<file path="src/rtl/aes_xts_out_stage_if.sv">
// rtl/aes_xts_out_stage_if.sv - tweak/AES/output handshake bundle for aes_xts_out_stage
// Purpose: groups every non-clock, non-reset signal of the XTS output stage.
// Ports (slave = stage side):
//   inTweakWr/inTweak      tweak push,           outTweakFull  tweak FIFO full
//   inAesWr/inAesData      AES result strobe,    outAesReady   stage can take a block
//   outValid/outData       whitened block,       inReady       downstream accepts
//   inFlush, inErrClr      flush / error clear,  outErr, outBlkCnt
interface aes_xts_out_stage_if #(
  parameter int CNT_W = 16
);
  logic             inTweakWr;
  logic [127:0]     inTweak;
  logic             outTweakFull;
  logic             inAesWr;
  logic [127:0]     inAesData;
  logic             outAesReady;
  logic             outValid;
  logic [127:0]     outData;
  logic             inReady;
  logic             inFlush;
  logic             inErrClr;
  logic [1:0]       outErr;
  logic [CNT_W-1:0] outBlkCnt;

  modport slave (
    input  inTweakWr, inTweak, inAesWr, inAesData, inReady, inFlush, inErrClr,
    output outTweakFull, outAesReady, outValid, outData, outErr, outBlkCnt
  );

  modport master (
    output inTweakWr, inTweak, inAesWr, inAesData, inReady, inFlush, inErrClr,
    input  outTweakFull, outAesReady, outValid, outData, outErr, outBlkCnt
  );
endinterface

</file>
<file path="src/rtl/aes_xts_out_stage.sv">
// rtl/aes_xts_out_stage.sv - XTS post-whitening (AES result XOR tweak) with output FIFO
// Purpose: pairs each AES result with the oldest buffered tweak, XORs them and
//   queues the whitened block for a valid/ready consumer.
// Ports: inClk, inRst (async, active-high), bus (aes_xts_out_stage_if.slave).
// Optional: AES_XTS_OUT_XOR_PIPE_EN registers the XOR result before the output
//   FIFO push (latency 2 instead of 1).
module aes_xts_out_stage #(
  parameter int TWEAK_DEPTH = 4,
  parameter int OUT_DEPTH   = 2,
  parameter int CNT_W       = 16
) (
  input logic                inClk,
  input logic                inRst,
  aes_xts_out_stage_if.slave bus
);
  localparam int TW_AW  = $clog2(TWEAK_DEPTH);
  localparam int OUT_AW = $clog2(OUT_DEPTH);
  localparam logic [TW_AW:0]  TW_FULL  = (TW_AW+1)'(TWEAK_DEPTH);
  localparam logic [OUT_AW:0] OUT_FULL = (OUT_AW+1)'(OUT_DEPTH);

  logic [TWEAK_DEPTH-1:0][127:0] tw_mem_q, tw_mem_d;
  logic [TW_AW-1:0]              tw_wr_q, tw_wr_d, tw_rd_q, tw_rd_d;
  logic [TW_AW:0]                tw_cnt_q, tw_cnt_d;
  logic                          tw_full_q, tw_full_d;
  logic [OUT_DEPTH-1:0][127:0]   out_mem_q, out_mem_d;
  logic [OUT_AW-1:0]             out_wr_q, out_wr_d, out_rd_q, out_rd_d;
  logic [OUT_AW:0]               out_cnt_q, out_cnt_d;
  logic                          aes_rdy_q, aes_rdy_d;
  logic [1:0]                    err_q, err_d;
  logic [CNT_W-1:0]              blk_cnt_q, blk_cnt_d;
`ifdef AES_XTS_OUT_XOR_PIPE_EN
  logic                          pipe_vld_q, pipe_vld_d;
  logic [127:0]                  pipe_data_q, pipe_data_d;
  logic [OUT_AW+1:0]             occ_d;
`endif

  logic         flush, tw_push, tw_ovr, aes_acc, aes_ovr, out_valid, out_pop, out_push;
  logic [127:0] xor_data, out_push_data;

  always_comb begin
    flush     = bus.inFlush;
    // Ready/full are registered, so these qualify inputs against last cycle's state.
    tw_push   = bus.inTweakWr & ~tw_full_q & ~flush;
    tw_ovr    = bus.inTweakWr &  tw_full_q & ~flush;
    aes_acc   = bus.inAesWr   &  aes_rdy_q & ~flush;
    aes_ovr   = bus.inAesWr   & ~aes_rdy_q & ~flush;
    xor_data  = bus.inAesData ^ tw_mem_q[tw_rd_q];
    out_valid = (out_cnt_q != '0);
    out_pop   = out_valid & bus.inReady & ~flush;
`ifdef AES_XTS_OUT_XOR_PIPE_EN
    pipe_vld_d    = aes_acc;
    pipe_data_d   = aes_acc ? xor_data : pipe_data_q;
    out_push      = pipe_vld_q & ~flush;
    out_push_data = pipe_data_q;
`else
    out_push      = aes_acc;
    out_push_data = xor_data;
`endif

    tw_mem_d  = tw_mem_q;
    tw_wr_d   = tw_wr_q;
    tw_rd_d   = tw_rd_q;
    tw_cnt_d  = tw_cnt_q;
    out_mem_d = out_mem_q;
    out_wr_d  = out_wr_q;
    out_rd_d  = out_rd_q;
    out_cnt_d = out_cnt_q;
    if (flush) begin
      tw_wr_d   = '0;
      tw_rd_d   = '0;
      tw_cnt_d  = '0;
      out_wr_d  = '0;
      out_rd_d  = '0;
      out_cnt_d = '0;
    end else begin
      if (tw_push) begin
        tw_mem_d[tw_wr_q] = bus.inTweak;
        tw_wr_d = tw_wr_q + TW_AW'(1);
      end
      if (aes_acc) tw_rd_d = tw_rd_q + TW_AW'(1);
      case ({tw_push, aes_acc})
        2'b10:   tw_cnt_d = tw_cnt_q + (TW_AW+1)'(1);
        2'b01:   tw_cnt_d = tw_cnt_q - (TW_AW+1)'(1);
        default: tw_cnt_d = tw_cnt_q;
      endcase
      if (out_push) begin
        out_mem_d[out_wr_q] = out_push_data;
        out_wr_d = out_wr_q + OUT_AW'(1);
      end
      if (out_pop) out_rd_d = out_rd_q + OUT_AW'(1);
      case ({out_push, out_pop})
        2'b10:   out_cnt_d = out_cnt_q + (OUT_AW+1)'(1);
        2'b01:   out_cnt_d = out_cnt_q - (OUT_AW+1)'(1);
        default: out_cnt_d = out_cnt_q;
      endcase
    end

    tw_full_d = (tw_cnt_d == TW_FULL);
`ifdef AES_XTS_OUT_XOR_PIPE_EN
    if (flush) pipe_vld_d = 1'b0;
    // Count the in-flight block so it always finds a free output slot.
    occ_d     = {1'b0, out_cnt_d} + {{(OUT_AW+1){1'b0}}, pipe_vld_d};
    aes_rdy_d = (tw_cnt_d != '0) && (occ_d < {1'b0, OUT_FULL});
`else
    aes_rdy_d = (tw_cnt_d != '0) && (out_cnt_d < OUT_FULL);
`endif

    // Clear first so an error event in the same cycle keeps its bit set.
    err_d    = bus.inErrClr ? 2'b00 : err_q;
    err_d[0] = err_d[0] | aes_ovr;
    err_d[1] = err_d[1] | tw_ovr;

    blk_cnt_d = out_pop ? blk_cnt_q + CNT_W'(1) : blk_cnt_q;
  end

  always_ff @(posedge inClk or posedge inRst) begin
    if (inRst) begin
      tw_mem_q    <= '0;
      tw_wr_q     <= '0;
      tw_rd_q     <= '0;
      tw_cnt_q    <= '0;
      tw_full_q   <= 1'b0;
      out_mem_q   <= '0;
      out_wr_q    <= '0;
      out_rd_q    <= '0;
      out_cnt_q   <= '0;
      aes_rdy_q   <= 1'b0;
      err_q       <= '0;
      blk_cnt_q   <= '0;
`ifdef AES_XTS_OUT_XOR_PIPE_EN
      pipe_vld_q  <= 1'b0;
      pipe_data_q <= '0;
`endif
    end else begin
      tw_mem_q    <= tw_mem_d;
      tw_wr_q     <= tw_wr_d;
      tw_rd_q     <= tw_rd_d;
      tw_cnt_q    <= tw_cnt_d;
      tw_full_q   <= tw_full_d;
      out_mem_q   <= out_mem_d;
      out_wr_q    <= out_wr_d;
      out_rd_q    <= out_rd_d;
      out_cnt_q   <= out_cnt_d;
      aes_rdy_q   <= aes_rdy_d;
      err_q       <= err_d;
      blk_cnt_q   <= blk_cnt_d;
`ifdef AES_XTS_OUT_XOR_PIPE_EN
      pipe_vld_q  <= pipe_vld_d;
      pipe_data_q <= pipe_data_d;
`endif
    end
  end

  assign bus.outTweakFull = tw_full_q;
  assign bus.outAesReady  = aes_rdy_q;
  assign bus.outValid     = out_valid;
  assign bus.outData      = out_mem_q[out_rd_q];
  assign bus.outErr       = err_q;
  assign bus.outBlkCnt    = blk_cnt_q;
endmodule

</file>
<file path="src/flat_wrapper.sv">
// flat-port wrapper written by rule: the top's interface ports become plain ports
module aes_xts_out_stage_flat 
#(
  parameter int TWEAK_DEPTH = 4,
  parameter int OUT_DEPTH   = 2,
  parameter int CNT_W       = 16
)
  (inClk, inRst, bus_inTweakWr, bus_inTweak, bus_inAesWr, bus_inAesData, bus_inReady, bus_inFlush, bus_inErrClr, bus_outTweakFull, bus_outAesReady, bus_outValid, bus_outData, bus_outErr, bus_outBlkCnt);
  aes_xts_out_stage_if #(.CNT_W(CNT_W)) bus_i ();
  input logic inClk;
  input logic inRst;
  input wire logic [$bits(bus_i.inTweakWr)-1:0] bus_inTweakWr;
  input wire logic [$bits(bus_i.inTweak)-1:0] bus_inTweak;
  input wire logic [$bits(bus_i.inAesWr)-1:0] bus_inAesWr;
  input wire logic [$bits(bus_i.inAesData)-1:0] bus_inAesData;
  input wire logic [$bits(bus_i.inReady)-1:0] bus_inReady;
  input wire logic [$bits(bus_i.inFlush)-1:0] bus_inFlush;
  input wire logic [$bits(bus_i.inErrClr)-1:0] bus_inErrClr;
  output wire logic [$bits(bus_i.outTweakFull)-1:0] bus_outTweakFull;
  output wire logic [$bits(bus_i.outAesReady)-1:0] bus_outAesReady;
  output wire logic [$bits(bus_i.outValid)-1:0] bus_outValid;
  output wire logic [$bits(bus_i.outData)-1:0] bus_outData;
  output wire logic [$bits(bus_i.outErr)-1:0] bus_outErr;
  output wire logic [$bits(bus_i.outBlkCnt)-1:0] bus_outBlkCnt;
  assign bus_i.inTweakWr = bus_inTweakWr;
  assign bus_i.inTweak = bus_inTweak;
  assign bus_i.inAesWr = bus_inAesWr;
  assign bus_i.inAesData = bus_inAesData;
  assign bus_i.inReady = bus_inReady;
  assign bus_i.inFlush = bus_inFlush;
  assign bus_i.inErrClr = bus_inErrClr;
  assign bus_outTweakFull = bus_i.outTweakFull;
  assign bus_outAesReady = bus_i.outAesReady;
  assign bus_outValid = bus_i.outValid;
  assign bus_outData = bus_i.outData;
  assign bus_outErr = bus_i.outErr;
  assign bus_outBlkCnt = bus_i.outBlkCnt;
  aes_xts_out_stage #(.TWEAK_DEPTH(TWEAK_DEPTH), .OUT_DEPTH(OUT_DEPTH), .CNT_W(CNT_W)) u_core (.inClk(inClk), .inRst(inRst), .bus(bus_i));
endmodule
</file>
<file path="config.mk">
export PLATFORM = ihp-sg13g2
export DESIGN_NAME = aes_xts_out_stage_flat
export DESIGN_NICKNAME = d
export VERILOG_FILES = /design/src/rtl/aes_xts_out_stage_if.sv /design/src/rtl/aes_xts_out_stage.sv /design/src/flat_wrapper.sv
export SDC_FILE = /design/constraint.sdc
export NUM_CORES = 2
export LEC_CHECK = 0
export ABC_AREA = 1
export BUFFER_PORTS_ARGS = -buffer_cell sg13g2_buf_4
export CORE_MARGIN = 17
export CORE_UTILIZATION = 58
export DETAILED_ROUTE_END_ITERATION = 6
export PLACE_DENSITY = 0.86
export SKIP_LAST_GASP = 1
export SYNTH_ARGS = -nofsm -noshare
export SYNTH_HDL_FRONTEND = slang
export SYNTH_SLANG_ARGS = --single-unit
</file>
<file path="constraint.sdc">
create_clock -name inClk -period 21.8 [get_ports inClk]
set_input_delay 4.36 -clock inClk [delete_from_list [all_inputs] [get_ports inClk]]
set_output_delay 4.36 -clock inClk [all_outputs]
set_load 0.05 [all_outputs]
</file>
# [Word-level counts from Yosys, hierarchy flattened]
# Cells that the tools add are included.
[word_totals] register_bits=799 inputBits=263 output_inout_bits=149 elab_cells=86
[op_classes] addsub=9 n_lt_le_gt_ge=7 eq_ne=5 muxes=23 bitwise=16 reduce_logical=10
[ops] op="128-bit two-way mux" n=5
[ops] op="512-bit bitwise mux" n=1
[ops] op="128-bit binary-select mux with 2-bit select" n=1
[ops] op="256-bit bitwise mux" n=1
[ops] op="128-bit demux with 2-bit select" n=1
[ops] op="128-bit demux with 1-bit select" n=1
[ops] op="128-bit bitwise XOR" n=1
[ops] op="16-bit by 1-bit adder with 16-bit output (second input constant)" n=1
[ops] op="2-bit two-way mux" n=6
[ops] op="1-bit bitwise AND" n=10
[ops] op="2-bit nonzero test" n=4
[ops] op="2-bit by 1-bit adder with 2-bit output (second input constant)" n=3
[ops] op="2-bit by 3-bit < comparator with 1-bit output (second input constant)" n=2
[ops] op="3-bit case mux with 2 select lines" n=1
[ops] op="2-bit by 1-bit == test with 1-bit output (second input constant)" n=2
[ops] op="2-bit == test (second input constant)" n=2
[ops] op="1-bit by 2-bit < comparator with 1-bit output (second input constant)" n=2
[ops] op="1-bit two-way mux" n=4
[ops] op="2-bit case mux with 2 select lines" n=1
[ops] op="2-bit AND reduction" n=2
[ops] op="3-bit by 1-bit adder with 3-bit output (second input constant)" n=1
[ops] op="3-bit == test (second input constant)" n=1
[ops] op="1-bit logical AND" n=3
[ops] op="3-bit two-way mux" n=1
[ops] op="other kinds (9)" n=13

# [Longest topological paths before layout]
[logic_depth] depth_word=8 mapped_depth=14 mapped_depth_nobuf=12

# [Least setup slack after synthesis]
# OpenSTA, ideal clock, no wires.
[synth_path] path_type="input-to-reg" startpoint="input port bus_inFlush" endpoint="register u_core.blk_cnt_q[15], in the netlist u_core.bus.outBlkCnt[15]" setup_ns=0.121 t_arrival_ns=5.208 required_ns=21.679 slack_ns=16.471 cell_stages=11 n_path_buf=3 cell_sequence="buf_16 nor3_2 nand4_1 buf_4 nor2_2 nand3_1 buf_4 nor2b_2 nand2_2 nand2_1 nand2_1"
[synth_between] elab_chain_len=2
[synth_rtl] element="start: declaration" line_no="flat_wrapper.sv:17" rtl="input wire logic [$bits(bus_i.inFlush)-1:0] bus_inFlush;"
[synth_rtl] element="1-bit inverter (no source line)"
[synth_rtl] element="1-bit bitwise AND" line_no="aes_xts_out_stage.sv:49" rtl="out_pop = out_valid & bus.inReady & ~flush;"
[synth_rtl] element="end signal: assignment" line_no="aes_xts_out_stage.sv:146" rtl="blk_cnt_q <= blk_cnt_d;"
[synth_rtl] element="end: declaration" line_no="aes_xts_out_stage.sv:30" rtl="logic [CNT_W-1:0] blk_cnt_q, blk_cnt_d;"
# Every way passes these cells.
# A chain may end at the register's enable or synchronous reset.

# [Final worst setup path]
[layout_path] startpoint="register u_core.out_rd_q" endpoint="output port bus_outData[53]"
[layout_between] elab_chain_len=2
[layout_rtl] element="start: declaration" line_no="aes_xts_out_stage.sv:26" rtl="logic [OUT_AW-1:0] out_wr_q, out_wr_d, out_rd_q, out_rd_d;"
[layout_rtl] element="start signal: assignment" line_no="aes_xts_out_stage.sv:142" rtl="out_rd_q <= out_rd_d;"
[layout_rtl] element="128-bit two-way mux (not written as such) (2 in series)" line_no="aes_xts_out_stage.sv:157" rtl="assign bus.outData = out_mem_q[out_rd_q];"
[layout_rtl] element="end: declaration" line_no="flat_wrapper.sv:22" rtl="output wire logic [$bits(bus_i.outData)-1:0] bus_outData;"
# Every way passes these cells. The select of a mux whose other input is x is not followed.

==> metrics.txt <==
run status finished, violations left; failing checks max-fanout violations; synthesized instance count 3774; mean post-synth cell area 17.5 sq um; Final Hold Vio Count 0; die width 372 um; delay of the slowest critical-path stage 0.30 ns; port bufs 411; Synth top area share 59.2%; CP Data Required Time 17.44 ns; num ports 412; Hold Crit Class reg2reg; Post-DP Area 73600 sq um; Seq/Total Area, Yosys 59.2%; delay-heaviest family, CP buffers and inverters; Slew HR 78.5%; top cells by area, synth dfrbpq_1 (59%), o21ai_1 (11%), nand2_1 (10%), a21oi_1 (5.4%), mux2_1 (3.5%); # Post-CTS Setup Buffers 0; Tap Cells 0; Starting Density 59.0%; #FFs+latches synth 799; Total Neg Setup Slack 0 ns; arrival time worst endpoint 2.46 ns; Finished Cell Area 79400 sq um; max-capacitance violation count 0; register area 39100 sq um; crit-path cells buf_1 > buf_1 > buf_1 > buf_1 > buf_1 > buf_1 > mux2_1 > buf_4; WP buf/inv 7; die height 372 um; initial antenna violation count 0; most frequent cells in the layout nand2_1 (918), dfrbpq_1 (799), o21ai_1 (774), buf_1 (531), buf_4 (411); # hold bufs at CTS 0; worst-path fanout max 8; Syn-to-layout area delta 20.1%; Clock Tree Root buf_16; CTS tree built; Final Max Tran Viols 0; number of CTS-inserted buffers 117; Final period util 31.3%; post-CTS sizing 0; DR pass1 iterations 5; Warnings, synthesis 1; commonest non-fill, non-tap cell in the layout nand2_1; routed wire length 143 mm; Core Rows 88; RSZ-0062 raised after global routing no; routed vias/inst 6.57; hold slack 0.286 ns; Clk Latency, worst-skew pair 0.35 ns; largest net degree at the start of global routing 17; clk_skew 0.0116 ns; Design Power 5.05 mW; Top cell by count, worst path buf_1; Yosys top cell by area dfrbpq_1; DR iter-0 viols 1832; capturing point of the worst reg2reg path u_core.tw_mem_q[185]; worst r2r src u_core.bus.outTweakFull; CP max stage cell buf_1; DPL Wire Length 107 mm; Overall Global Routing Usage 13.1%; post-layout minimum cycle time 6.82 ns; Critical Setup Path Class reg2out; worst hold start u_core.tw_mem_q[289]; Synth Net Count 4037; worst reg2reg setup slack 19.29 ns; core area 112000 sq um; DRT antenna net count 0; critical path endpoint category output pin; LEAKAGE 2730 nW; post-synth cell types 27; first-pass GRT wire length 218 mm; slew of the pin with the lowest slew margin 0.539 ns; FF-to-FF path depth 12; number of max-fanout violations in the final report 1; Pwr Density 63.6 nW/um^2; worst vdd ir 1.02 mV; Final Util 70.9%; CP Launch Type flop; Die Area 138000 sq um; Avg WL per Cell 31.2 um; vias 30000; vias in the first global route 30100; WHS Path Cells 2; fillers 4576; Mapped Area 66100 sq um; drt drc 0; Final setup viols 0; clock sinks 799; Hold Path Sink u_core.tw_mem_q[289]; Longest Clk Path Bufs 3; fmax 0.147 GHz; Routability Congestion 0.584; Clock transition at path regs 0.02 ns; proportion of layout cells with a drive suffix above 1 12.0%; Multi-input gate area 23700 sq um; gr ovfl total 0; H-Tree Depth 4; n_diodes 0; NumNets Final 4818
cell usage after synthesis (all sizes together):
| master | instances |
|---|---|
| xnor2 | 134 |
| nand3 | 13 |
| and2 | 1 |
| nor3 | 6 |
| dfrbpq | 799 |
| buf | 280 |
| inv | 159 |
| nand4 | 3 |
| nand2 | 921 |
| nand2b | 3 |
| a21o | 128 |
| a22oi | 1 |
| o21ai | 774 |
| or2 | 1 |
| xor2 | 6 |
| mux2 | 129 |
| a21oi | 391 |
| nor2 | 17 |
| nor2b | 8 |
state kept, by name (all words and copies together), names as in the netlist:
name,flops
u_core.bus.outAesReady,1
u_core.bus.outBlkCnt,16
u_core.bus.outErr,2
u_core.bus.outTweakFull,1
u_core.out_cnt_q,2
u_core.out_mem_q,256
u_core.out_rd_q,1
u_core.out_wr_q,1
u_core.tw_cnt_q,3
u_core.tw_mem_q,512
u_core.tw_rd_q,2
u_core.tw_wr_q,2
worst reg2reg max path: stages, from the launching register on:
cell and delay [ns]:
dfrbpq_1 0.18, nand2b_1 0.21, nor2_1 0.14, nand3_1 0.30, buf_1 0.24, buf_1 0.19, buf_1 0.16, buf_1 0.19
buf_1 0.19, buf_1 0.15, buf_1 0.16, buf_1 0.16, o21ai_1 0.12
per-stage QoR:
stage / worst slack [ns] / instances
2_1_floorplan: 3.85 / 3774
3_3_place_gp: 15.02 / 4436
3_5_place_dp: 14.93 / 4436
4_1_cts: 14.85 / 4566
5_1_grt: 14.72 / 4566
6_report: 14.98 / 4566
final cells by class:
type	count	share of cell area (%)
clock buffer	129	7.37
clock inverter	1	0.00685
inverter	159	1.10
multi-input combinational	2536	29.9
sequential	799	49.3
timing repair buffer	942	12.4
how the worst max path moves through the flow:
stage                          startpoint                endpoint  slack, ns  cells past startpoint
after floorplan                     inRst  u_core.bus.outAesReady       3.85                      1
after global placement              inRst    u_core.tw_mem_q[426]      15.02                     12
after detailed placement            inRst    u_core.tw_mem_q[426]      14.93                     12
after CTS                 u_core.out_rd_q         bus_outData[53]      14.85                      8
after global routing      u_core.out_rd_q         bus_outData[53]      14.72                      8
final                     u_core.out_rd_q         bus_outData[53]      14.98                      8
metal layers:
layer	vias to the layer above	wire length, um	global-route usage [%]	share of wire [%]
Metal3	911	61200	20.0	43
Metal5	-	65	0	0.046
Metal4	13	5720	0.246	4.0
Metal2	14200	75600	33.4	53
Metal1	14900	-	-	-
kinds of logic (layout without fill, tap and decap cells):
group	Yosys count	after routing	synth area share (%)
xor+xnor	140	140	3.07
flops	799	799	59.2
mux	129	129	3.54
simple gates	973	973	10.8
compound gates	1294	1294	18.5
buf+inv	439	1231	4.93
power by group:
| part | internal [mW] | switching, mW | total (mW) |
|---|---|---|---|
| Clock | 0.858 | 0.432 | 1.29 |
| Combinational | 0.412 | 0.631 | 1.04 |
| Sequential | 2.56 | 0.154 | 2.72 |
| Total | 3.83 | 1.22 | 5.05 |
Power figures use the tool's default switching activity.
